--- src/rtl/fifo_tx_serializer.sv ---
// Byte-to-serial transmitter fed from an upstream FIFO.
// Each frame is a start bit (0), eight data bits LSB first and a stop bit (1),
// with every bit held for BIT_CYCLES clocks.
module fifo_tx_serializer #(
    parameter int unsigned BIT_CYCLES = 4
) (
    input  logic       clk,
    input  logic       rst,
    input  logic       tx_en,
    input  logic       empty,
    input  logic [7:0] get_data,
    output logic       get,
    output logic       tx_line,
    output logic       tx_busy,
    output logic       tx_done,
    output logic [8:0] byte_count
);

    typedef enum logic [1:0] {
        IDLE  = 2'd0,
        START = 2'd1,
        DATA  = 2'd2,
        STOP  = 2'd3
    } state_e;

    localparam int unsigned CNT_W = 8;
    localparam int unsigned IDX_W = 3;
    localparam int unsigned BYTE_W = 8;
    localparam int unsigned BCNT_W = 9;

    // Last cycle of a bit, and the cycle just before it (tx_done is registered).
    localparam logic [CNT_W-1:0] CNT_LAST = CNT_W'(BIT_CYCLES - 1);
    localparam logic [CNT_W-1:0] DONE_AT  = CNT_W'(BIT_CYCLES - 2);

    state_e              state_q, state_d;
    logic [CNT_W-1:0]    cnt_q, cnt_d;
    logic [IDX_W-1:0]    bit_q, bit_d;
    logic [BYTE_W-1:0]   shift_q, shift_d;
    logic                tx_line_q, tx_line_d;
    logic                tx_busy_q, tx_busy_d;
    logic                tx_done_q, tx_done_d;
    logic [BCNT_W-1:0]   count_q, count_d;
    logic                cnt_last;

    assign cnt_last = (cnt_q == CNT_LAST);

    // Pop strobe: only from IDLE, when enabled, data present and not in reset.
    assign get = (state_q == IDLE) & tx_en & ~empty & ~rst;

    // Next-state, datapath and registered-output decode.
    always_comb begin
        state_d   = state_q;
        cnt_d     = cnt_q;
        bit_d     = bit_q;
        shift_d   = shift_q;
        count_d   = count_q;
        tx_done_d = 1'b0;
        tx_line_d = 1'b1;
        tx_busy_d = 1'b0;

        case (state_q)
            IDLE: begin
                cnt_d = '0;
                bit_d = '0;
                if (get) begin
                    shift_d = get_data;
                    state_d = START;
                end
            end
            START: begin
                if (cnt_last) begin
                    cnt_d   = '0;
                    bit_d   = '0;
                    state_d = DATA;
                end else begin
                    cnt_d = cnt_q + CNT_W'(1);
                end
            end
            DATA: begin
                if (cnt_last) begin
                    cnt_d = '0;
                    if (bit_q == IDX_W'(7)) begin
                        state_d = STOP;
                    end else begin
                        bit_d   = bit_q + IDX_W'(1);
                        shift_d = {1'b0, shift_q[BYTE_W-1:1]};
                    end
                end else begin
                    cnt_d = cnt_q + CNT_W'(1);
                end
            end
            STOP: begin
                tx_done_d = (cnt_q == DONE_AT);
                if (cnt_last) begin
                    cnt_d   = '0;
                    count_d = count_q + BCNT_W'(1);
                    state_d = IDLE;
                end else begin
                    cnt_d = cnt_q + CNT_W'(1);
                end
            end
            default: begin
                state_d = IDLE;
            end
        endcase

        // Line level follows the state being entered so tx_line stays registered.
        case (state_d)
            START:   tx_line_d = 1'b0;
            DATA:    tx_line_d = shift_d[0];
            default: tx_line_d = 1'b1;
        endcase
        tx_busy_d = (state_d != IDLE);
    end

    // State and output registers with synchronous reset.
    always_ff @(posedge clk) begin
        if (rst) begin
            state_q   <= IDLE;
            cnt_q     <= '0;
            bit_q     <= '0;
            shift_q   <= '0;
            count_q   <= '0;
            tx_line_q <= 1'b1;
            tx_busy_q <= 1'b0;
            tx_done_q <= 1'b0;
        end else begin
            state_q   <= state_d;
            cnt_q     <= cnt_d;
            bit_q     <= bit_d;
            shift_q   <= shift_d;
            count_q   <= count_d;
            tx_line_q <= tx_line_d;
            tx_busy_q <= tx_busy_d;
            tx_done_q <= tx_done_d;
        end
    end

    assign tx_line    = tx_line_q;
    assign tx_busy    = tx_busy_q;
    assign tx_done    = tx_done_q;
    assign byte_count = count_q;

endmodule

--- config.mk ---
export PLATFORM = ihp-sg13g2
export DESIGN_NAME = fifo_tx_serializer
export DESIGN_NICKNAME = d
export VERILOG_FILES = /design/src/rtl/fifo_tx_serializer.sv
export SDC_FILE = /design/constraint.sdc
export NUM_CORES = 1
export LEC_CHECK = 0
export BUFFER_PORTS_ARGS = -buffer_cell sg13g2_buf_2
export CORE_MARGIN = 25
export CORE_UTILIZATION = 56
export CTS_CLUSTER_SIZE = 4
export DETAILED_ROUTE_END_ITERATION = 8
export GPL_TIMING_DRIVEN = 0
export PLACE_DENSITY = 0.81
export SETUP_SLACK_MARGIN = 0.15
export SYNTH_ARGS = -nofsm -noshare
export SYNTH_HDL_FRONTEND = slang
export SYNTH_SLANG_ARGS = --single-unit
--- constraint.sdc ---
create_clock -name clk -period 1.8 [get_ports clk]
set_clock_uncertainty 0.15 [all_clocks]
set_input_delay 0.36 -clock clk [delete_from_list [all_inputs] [get_ports clk]]
set_output_delay 0.36 -clock clk [all_outputs]
set_load 0.05 [all_outputs]
==> summary.txt, run 1 <==
Status
  • Status: completed

GRT
  • Metal3 Use GR: 7.29%
  • Vias in the first global route: 1267
  • First-pass GRT wire length: 7.52 mm
  • Metal4 usage: 0%
  • Metal2 usage: 12.4%
  • Gr usage total: 4.77%
  • Grt total ovfl: 0
  • Antenna violations before repair: 0
  • Largest net degree at the start of global routing: 9
  • Busiest grt layer: Metal2

Drt
  • DRC: 0
  • WL per Instance: 20.2 um
  • DRT Pass-1 Iters: 6
  • ANT nets after route: 0
  • Detailed-route via count: 1264
  • Iteration-0 DRC Markers: 74
  • Drt total wl: 4.81 mm
  • DR vias/cell: 5.31

Critical path
  • Number of buffers and inverters on the critical path: 1
  • Reg2Reg Launch Point: cnt_q[4]
  • CP Launch Type: flop
  • Crit-path leading delay family: simple AND/OR/NAND/NOR gates
  • Reg2Reg Depth: 6
  • Worst Path Arrival: 1.47 ns
  • Critical Path RT: 1.73 ns
  • Largest stage delay, worst path: 0.29 ns
  • CP max FO: 8
  • CP max stage cell: or4_2
  • R2R setup slack: 0.26 ns
  • Crit. End Element: flop
  • CP cell instances: or4_2 > nor3_2 > and2_1 > buf_2 > mux2_1 > o21ai_1
  • Reg2reg end: tx_line
  • WS Path Type: reg -> reg

Synthesis
  • Most common library cells after synthesis: dfrbpq_1 (33), nor2_1 (25), nand2_1 (16), xor2_1 (12), a21oi_1 (11)
  • Synth Register Bits: 33
  • Post-synthesis sequential area ratio: 56.4%
  • Mapped Area: 2870 um^2
  • Dominant cells by area after synthesis: dfrbpq_1 (56%), nor2_1 (6.3%), xor2_1 (6.1%)
  • Post-synth top area share: 56.4%
  • Cells after synthesis: 162
  • Yosys warns: 1
  • Leading area contributor after synthesis: dfrbpq_1
  • Synth unique cells: 28
  • Main flop type after synthesis: dfrbpq_1
  • Syn avg cell area: 17.7 um^2
  • Most numerous cell in the Yosys netlist: dfrbpq_1

Cells and area
  • Layout Area Growth over Synthesis: 22.7%
  • Antenna Cells: 0
  • Core Util, Final: 72.8%
  • Share of layout cells above drive strength 1: 16.4%
  • Final nets: 245

STA
  • Peak Freq: 649 MHz
  • Crit share post-route: 85.5%
  • Max-fanout violation count: 0
  • Final Hold Viols: 0
  • TNS Setup: 0 ns
  • Least-Margin Pin Slew: 0.395 ns
  • Final-report setup violation count: 0
  • Final Max Slew Viols: 0
  • RSZ-0062 raised after global routing: no
  • Minimum clock period: 1.54 ns
  • Hold Slack: 0.151 ns
  • Max-Slew Margin vs Limit: 84.3%
  • Final WS setup: 0.260 ns

Power and ir drop
  • Max VDD drop: 0.00300 V
  • P_leak: 96.8 nW
  • PwrDens: 407 nW/um^2

Job
  • Max Cap Violations: 0

Floorplanning
  • Starting Density: 59.3%
  • Core Area: 4830 um^2
  • Row Count: 18
  • Die area: 14800 um^2
  • Tap cells: 0
  • Die height: 122 um
  • Io pins: 25
  • Die width: 122 um

Min path
  • Hold Path End: shift_q[3]
  • HP Class: reg -> reg
  • WHS Path Cells: 2
  • Hold wc startpoint: shift_q[3]

Clocking
  • CTS sink cnt: 33
  • TritonCTS Buffers: 9
  • # hold bufs at CTS: 0
  • Worst-Skew Late Latency: 0.21 ns
  • Max Root-Sink Buffers: 2
  • Root Driver: buf_4
  • CTS clock-pin slew for the worst setup and hold paths: 0.04 ns
  • H-Tree Depth: 3
  • CTS tree: built

Placement
  • Port Buf Inserts: 24
  • Pre-CTS setup slack: 0.208 ns
  • Hpwl dp: 3.82 mm
  • GPL Wtd Cong: 0.464
routing by layer:
| metal | routed length, um | share of wire (%) |
|---|---|---|
| Metal4 | 76 | 1.6 |
| Metal5 | 0 | 0 |
| Metal3 | 2050 | 43 |
| Metal2 | 2680 | 56 |
how the worst max path moves through the flow:
stage,depth (start not counted),startpoint,endpoint,slack (ns)
floorplan,7,empty,tx_line,0.29
global placement,6,empty,get,0.08
detailed placement,6,empty,get,0.21
CTS,6,cnt_q[4],tx_line,0.26
global route,5,cnt_q[4],byte_count[8],0.15
finish,6,cnt_q[4],tx_line,0.26
through the flow:
stage          power, mW  cells  instance area (um^2)
2_1_floorplan       1.05    194                  3100
3_3_place_gp        1.06    218                  3320
3_5_place_dp        1.07    221                  3340
4_1_cts             1.44    238                  3520
5_1_grt             1.49    238                  3520
6_report            1.43    238                  3520
repair_timing:
| item | in CTS | in global routing |
|---|---|---|
| endpoints found under the setup margin | 1 | 1 |
| pin swaps | 1 | 0 |
| gates resized for setup | 0 | 1 |
| hold endpoints to repair | 0 | 0 |
| setup buffers | 1 | 0 |
layout make-up:
class | instances | area, um^2
Clock buffer | 9 | 131
Sequential cell | 33 | 1620
Multi-Input combinational cell | 119 | 1190
Inverter | 4 | 21.8
Fill cell | 224 | 1310
Buffer | 5 | 38.1
Tie cell | 33 | 240
Clock inverter | 7 | 38.1
Timing Repair Buffer | 28 | 247
state kept, by name, summed over array words and instances, names as in the netlist:
register,cells
tx_busy,1
tx_line,1
state_q,2
tx_done,1
byte_count,9
bit_q,3
cnt_q,8
shift_q,8
logic make-up after synthesis:
group	after synthesis	share of synthesized area [%]
AO/OA/AOI/OAI	21	7.01
other	1	0.253
XOR/XNOR	16	8.10
flip-flops	33	56.4
AND/OR/NAND/NOR	80	24.9
buffers and inverters	9	2.09
multiplexers	2	1.27
placed cells by master, fill, tap and decap left out:
master and instances:
a21oi_1 11, a22oi_1 6, and2_1 6, and3_1 1, and4_1 2, buf_1 8, buf_2 25, buf_4 9
dfrbpq_1 33, inv_1 11, mux2_1 2, nand2_1 16, nand2b_1 3, nand3_1 8, nand3b_1 2, nand4_1 2
nor2_1 24, nor2_2 1, nor2b_1 1, nor3_1 4, nor3_2 1, nor4_1 3, nor4_2 1, o21ai_1 4
or2_1 3, or3_2 1, or4_2 1, tiehi 33, xnor2_1 4, xor2_1 12
tightest hold or removal path, stage by stage, from the launching register on:
cell and delay, ns:
dfrbpq_1 0.18, nand2_1 0.03, a21oi_1 0.05
where the power goes:
part | internal (mW) | switching, mW
clock | 0.195 | 0.180
sequential | 1.00 | 0.00410
combinational | 0.0183 | 0.0332
total | 1.21 | 0.217
Power figures use the tool's default switching activity.
==> run 2, diff against run 1 <==
--- a/config.mk
+++ b/config.mk
@@ -12,7 +12,7 @@
 export DETAILED_ROUTE_END_ITERATION = 8
 export GPL_TIMING_DRIVEN = 0
 export PLACE_DENSITY = 0.81
-export SETUP_SLACK_MARGIN = 0.15
+export SETUP_SLACK_MARGIN = 0.5
 export SYNTH_ARGS = -nofsm -noshare
 export SYNTH_HDL_FRONTEND = slang
 export SYNTH_SLANG_ARGS = --single-unit
==> constraint.sdc (replaced) <==
create_clock -name clk -period 1.8 [get_ports clk]
set_clock_uncertainty 0.15 [all_clocks]
set_input_delay 0.27 -clock clk [delete_from_list [all_inputs] [get_ports clk]]
set_output_delay 0.27 -clock clk [all_outputs]
set_load 0.05 [all_outputs]
==> summary.txt, run 2 (same netlist as run 1, synthesis figures left out) <==
Floorplanning
  • Starting Density: 59.3% (unchanged)
  • Die width: 122 um (unchanged)
  • Io pins: 25 (unchanged)
  • Tap cells: 0 (unchanged)
  • Die area: 14800 um^2 (unchanged)
  • Row Count: 18 (unchanged)
  • Core Area: 4830 um^2 (unchanged)
  • Die height: 122 um (unchanged)

Cells and area
  • Final nets: 266 (+8.6%)
  • Max reg flops: 9 (unchanged)
  • Post-Layout Cell Count: 259 (+8.8%)
  • Antenna Cells: 0 (unchanged)
  • Share of layout cells above drive strength 1: 26.3% (+9.9 points)
  • Most common cell after layout, fill and taps aside: tiehi
  • Commonest non-fill, non-tap cells in the layout: tiehi (33), buf_2 (29), dfrbpq_1 (29), nor2_1 (24), buf_1 (21)
  • Area of the multi-input gates: 1270 um^2 (+6.7%)
  • Layout Area Growth over Synthesis: 34.3%
  • FF/Latch Area: 1620 um^2 (+0.45%)
  • Filler cells: 187 (-17%)

GRT
  • First-pass GRT wire length: 7.93 mm (+5.5%)
  • Vias in the first global route: 1302 (+2.8%)
  • Largest net degree at the start of global routing: 9 (unchanged)
  • Gr usage total: 4.96% (+0.19 points)
  • Grt total ovfl: 0 (unchanged)
  • Antenna violations before repair: 0 (unchanged)

Critical path
  • R2R setup slack: 0.46 ns (+0.20 ns)
  • Worst Setup SP: cnt_q[2]
  • Worst Setup EP: byte_count[7]
  • Critical Path RT: 1.75 ns (+0.02 ns)
  • Reg2Reg Launch Point: cnt_q[2]
  • CP Launch Type: flop
  • CP max FO: 7 (-1)
  • Worst Path Arrival: 1.28 ns (-0.19 ns)
  • Crit-path leading delay family: simple AND/OR/NAND/NOR gates
  • WS Path Type: reg -> reg
  • CP max stage cell: or4_2
  • Largest stage delay, worst path: 0.29 ns (about the same)
  • Reg2Reg Depth: 6 (unchanged)
  • Crit. End Element: flop
  • CP cell instances: or4_2 > nor4_2 > buf_8 > nand3_1 > xor2_1 > nor2_1
  • Crit path depth: 6 (unchanged)
  • Reg2reg end: byte_count[7]
  • Number of buffers and inverters on the critical path: 1 (unchanged)

Drt
  • DRT Pass-1 Iters: 4 (-2)
  • Drt total wl: 5.61 mm (+17%)
  • Detailed-route via count: 1417 (+12%)
  • ANT nets after route: 0 (unchanged)
  • WL per Instance: 21.6 um (+7.2%)
  • Iteration-0 DRC Markers: 90 (+22%)
  • DRC: 0 (unchanged)
  • DR vias/cell: 5.47 (+3.0%)

STA
  • Final-report setup violation count: 0 (unchanged)
  • Max-fanout violation count: 0 (unchanged)
  • Final Max Slew Viols: 0 (unchanged)
  • RSZ-0062 raised after global routing: yes
  • Final Hold Viols: 0 (unchanged)
  • TNS Setup: 0 ns (unchanged)
  • Least-Margin Pin Slew: 0.205 ns (-0.190 ns)
  • Peak Freq: 749 MHz (+15%)
  • Minimum clock period: 1.34 ns (-0.205 ns)
  • Max-Slew Margin vs Limit: 91.8% (+7.6 points)
  • Crit share post-route: 74.2% (-11 points)

Clocking
  • Worst-Skew Late Latency: 0.22 ns (about the same)
  • TritonCTS Buffers: 9 (unchanged)
  • # hold bufs at CTS: 0 (unchanged)
  • Root Driver: buf_4
  • CTS tree: built
  • Max Root-Sink Buffers: 2 (unchanged)
  • CTS clock-pin slew for the worst setup and hold paths: 0.04 ns (about the same)
  • CTS sink cnt: 33 (unchanged)
  • H-Tree Depth: 3 (unchanged)

Placement
  • Hpwl dp: 3.70 mm (-3.2%)
  • Placed insts: 221 (unchanged)
  • Port Buf Inserts: 24 (unchanged)
  • GPL Wtd Cong: 0.484 (+4.5%)

Min path
  • HP Class: in -> reg
  • WHS Path Cells: 3 (+1)

Power and ir drop
  • P_leak: 86.3 nW (-11%)
  • PwrDens: 375 nW/um^2 (-7.8%)
  • Max VDD drop: 0.00378 V (+26%)

Status
  • Status: completed

Job
  • Max Cap Violations: 0 (unchanged)
-- run 2: what timing repair did --
item | in CTS | in global routing
resized for setup | 7 | 22
setup buffers | 10 | 12
setup endpoints to repair | 21 | 23
pin swaps | 9 | 28
-- run 2: worst min path at each step --
| stage | start | endpoint | slack (ns) |
|---|---|---|---|
| after floorplan | bit_q[2] | bit_q[2] | 0.13 |
| after global placement | shift_q[3] | shift_q[3] | 0.14 |
| after detailed placement | shift_q[1] | shift_q[1] | 0.14 |
| after CTS | get_data[7] | shift_q[7] | 0.07 |
| after global routing | get_data[7] | shift_q[7] | 0.08 |
| final | get_data[7] | shift_q[7] | 0.08 |
-- run 2: worst min-delay path, delay by kind of cell --
family                 cells  cell delay (ns)
AOI/OAI and AO/OA          1             0.05
buffers and inverters      1             0.06
and+or+nand+nor            1             0.03
-- run 2: cell type report --
cell class / count / area share (%)
sequential: 33 / 42.1
multi-input combinational: 119 / 32.9
timing repair buffer: 49 / 12.3
tie: 33 / 6.21
clock buffer: 9 / 3.39
buffer: 5 / 1.46
clock inverter: 7 / 0.989
inverter: 4 / 0.565
-- run 2: layer usage --
metal / vias to the layer above / global-route usage (%) / routed length [um]
Metal1: 734 / - / -
Metal3: 61 / 7.32 / 2220
Metal4: 0 / 0 / 367
Metal5: - / 0 / 0
Metal2: 622 / 13.2 / 3020
-- run 2: stage by stage --
stage / util, % / hold slack (ns) / total power [mW] / cell area (um^2) / setup WS (ns)
after floorplan: - / 0.127 / 1.05 / 3120 / 0.469
after global placement: 69.0 / 0.137 / 1.06 / 3330 / 0.327
after detailed placement: 69.4 / 0.143 / 1.07 / 3360 / 0.300
after CTS: 75.4 / 0.0676 / 1.44 / 3650 / 0.447
after global routing: 79.7 / 0.0757 / 1.50 / 3850 / 0.394
final: 79.7 / 0.0802 / 1.45 / 3850 / 0.465
-- run 2: power by group --
group | internal [mW] | total, mW | switching, mW
combinational | 0.0238 | 0.0621 | 0.0383
clock | 0.195 | 0.377 | 0.182
sequential | 1.00 | 1.01 | 0.00419
total | 1.22 | 1.45 | 0.225
==> run 3, diff against run 2 <==
--- a/config.mk
+++ b/config.mk
@@ -7,11 +7,11 @@
 export LEC_CHECK = 0
 export BUFFER_PORTS_ARGS = -buffer_cell sg13g2_buf_2
 export CORE_MARGIN = 25
-export CORE_UTILIZATION = 56
+export CORE_UTILIZATION = 50
 export CTS_CLUSTER_SIZE = 4
 export DETAILED_ROUTE_END_ITERATION = 8
 export GPL_TIMING_DRIVEN = 0
-export PLACE_DENSITY = 0.81
+export PLACE_DENSITY = 0.76
 export SETUP_SLACK_MARGIN = 0.5
 export SYNTH_ARGS = -nofsm -noshare
 export SYNTH_HDL_FRONTEND = slang
==> constraint.sdc (replaced) <==
create_clock -name clk -period 1.2 [get_ports clk]
set_clock_uncertainty 0.15 [all_clocks]
set_input_delay 0.18 -clock clk [delete_from_list [all_inputs] [get_ports clk]]
set_output_delay 0.18 -clock clk [all_outputs]
set_load 0.05 [all_outputs]
==> summary.txt, run 3 (same netlist as run 1, synthesis figures left out) <==
Clocking
  • CTS tree: built
  • Root Driver: buf_4
  • Worst-Skew Late Latency: 0.22 ns (about the same)
  • Max Root-Sink Buffers: 2 (unchanged)
  • CTS sink cnt: 33 (unchanged)
  • CTS clock-pin slew for the worst setup and hold paths: 0.04 ns (about the same)
  • H-Tree Depth: 3 (unchanged)
  • TritonCTS Buffers: 9 (unchanged)

GRT
  • Vias in the first global route: 1436 (+10%)
  • First-pass GRT wire length: 8.81 mm (+11%)
  • Antenna violations before repair: 0 (unchanged)
  • Grt total ovfl: 0 (unchanged)
  • Gr usage total: 5.05% (+0.092 points)
  • Largest net degree at the start of global routing: 9 (unchanged)

Critical path
  • CP cell instances: or4_2 > nor3_2 > and2_1 > buf_8 > mux2_1 > o21ai_1
  • WS Path Type: reg -> reg
  • Crit-path leading delay family: simple AND/OR/NAND/NOR gates
  • Critical Path RT: 1.14 ns (-0.61 ns)
  • Largest stage delay, worst path: 0.28 ns (about the same)
  • Crit. End Element: flop
  • Number of buffers and inverters on the critical path: 1 (unchanged)
  • CP max FO: 3 (-4)
  • Worst Path Arrival: 1.33 ns (+0.05 ns)
  • CP Launch Type: flop
  • CP max stage cell: or4_2

Min path
  • HP Class: in -> reg

Cells and area
  • Antenna Cells: 0 (unchanged)
  • Filler cells: 209 (+12%)
  • Layout Area Growth over Synthesis: 46.0%
  • Max reg flops: 9 (unchanged)
  • FF/Latch Area: 1650 um^2 (+1.6%)
  • Share of layout cells above drive strength 1: 30.0% (+3.8 points)
  • Final nets: 280 (+5.3%)
  • Area of the multi-input gates: 1260 um^2 (-0.29%)
  • Most common cell after layout, fill and taps aside: buf_1
  • Core Util, Final: 77.9% (-1.9 points)
  • Commonest non-fill, non-tap cells in the layout: buf_1 (34), tiehi (33), nor2_1 (22), dfrbpq_2 (18), buf_2 (16)

Placement
  • Pre-CTS setup slack: -0.261 ns (-0.561 ns)
  • Hpwl dp: 3.90 mm (+5.5%)
  • GPL Wtd Cong: 0.499 (+3.0%)
  • Port Buf Inserts: 24 (unchanged)

Drt
  • DRT Pass-1 Iters: 4 (unchanged)
  • Drt total wl: 5.75 mm (+2.6%)
  • DR vias/cell: 5.22 (-4.7%)
  • Iteration-0 DRC Markers: 89 (-1.1%)
  • WL per Instance: 21.1 um (-2.7%)
  • ANT nets after route: 0 (unchanged)
  • Detailed-route via count: 1424 (+0.49%)
  • DRC: 0 (unchanged)

Status
  • Status: finished with violations
  • Failing checks: negative hold slack, negative setup slack

Power and ir drop
  • P_leak: 110 nW (+27%)
  • PwrDens: 519 nW/um^2 (+38%)
  • Logic pwr share: 4.7% (+0.4 points)
  • Internal power: 1.84 mW (+51%)
  • Clock power share: 25.8% (-0.3 points)
  • Switching share of power: 15.3% (-0.29 points)
  • Overall power: 2.17 mW (+50%)
  • P_sw: 332 uW (+48%)
  • Max VDD drop: 0.00298 V (-21%)
  • Sequential power share: 69.5% (about the same)

Job
  • Max Cap Violations: 0 (unchanged)

Floorplanning
  • Core Area: 5380 um^2 (+11%)
  • Row Count: 19 (+1)
  • Starting Density: 53.3% (-6.0 points)
  • Die height: 126 um (+3.4%)
  • Die area: 15800 um^2 (+7.0%)
  • Io pins: 25 (unchanged)
  • Die width: 126 um (+3.4%)
  • Tap cells: 0 (unchanged)

STA
  • Final Hold Viols: 1 (+1)
  • Final-report setup violation count: 23 (+23)
  • Final WS setup: -0.190 ns (-0.655 ns)
  • Hold Slack: -0.0143 ns (-0.0944 ns)
  • Final Max Slew Viols: 0 (unchanged)
  • RSZ-0062 raised after global routing: yes
  • Max-Slew Margin vs Limit: 92.5% (+0.69 points)
  • Max-fanout violation count: 0 (unchanged)
  • Crit share post-route: 116% (+42 points)
  • Peak Freq: 719 MHz (-4.0%)
  • Minimum clock period: 1.39 ns (+0.0551 ns)
  • Least-Margin Pin Slew: 0.187 ns (-0.0174 ns)
[run 3: cell count changes in the layout (fill, tap and decap cells not counted), sizes merged]
| cell | before | now |
|---|---|---|
| buf | 63 | 77 |
[run 3: cell type report]
cell class | count | area share [%]
inverters | 4 | 0.563
clock inverters | 7 | 0.910
clock buffers | 9 | 3.12
plain buffers | 5 | 1.69
tie cells | 33 | 5.72
repair buffers | 63 | 18.4
flip-flops and latches | 33 | 39.4
multi-input cells | 119 | 30.2
[run 3: tightest hold or removal path, cell delays in order]
cell and delay (ns):
buf_2 0.06, nand2_1 0.03, a21oi_1 0.05
[run 3: layer usage]
metal	GRT usage [%]	up-vias	routed length [um]
Metal2	13.4	626	3230
Metal1	-	760	-
Metal5	0	-	0
Metal3	7.15	38	2300
Metal4	0.412	0	224
[run 3: per-stage QoR]
| step | TNS, ns | area, um^2 | std cells |
|---|---|---|---|
| final | -2.65 | 4190 | 273 |
| after floorplan | -0.394 | 3160 | 194 |
| after global routing | -4.43 | 4190 | 273 |
| after CTS | -2.40 | 4040 | 262 |
| after detailed placement | -3.48 | 3400 | 221 |
| after global placement | -2.54 | 3380 | 218 |
[run 3: final timing paths]
kind,startpoint,end,slack [ns],cells after the start
worst max-delay path,cnt_q[3],tx_line,-0.19,6
worst min-delay path,get_data[7],shift_q[7],-0.01,3
worst max register to register,cnt_q[3],tx_line,-0.19,6
worst min register to register,shift_q[6],shift_q[6],0.15,2
[run 3: power groups by stage]
stage                     combinational, mW  clock (mW)  sequential (mW)
final                                 0.102       0.561             1.51
after global routing                  0.111       0.617             1.51
after CTS                            0.0964       0.572             1.51
after detailed placement             0.0788           0             1.53
after global placement               0.0744           0             1.53
after floorplan                      0.0445           0             1.53
[run 3: what timing repair did]
item / CTS / global route
resized for setup: 43 / 16
endpoints found under the hold margin: 1 / 1
pin swaps: 14 / 15
endpoints found under the setup margin: 46 / 46
setup buffers: 25 / 11
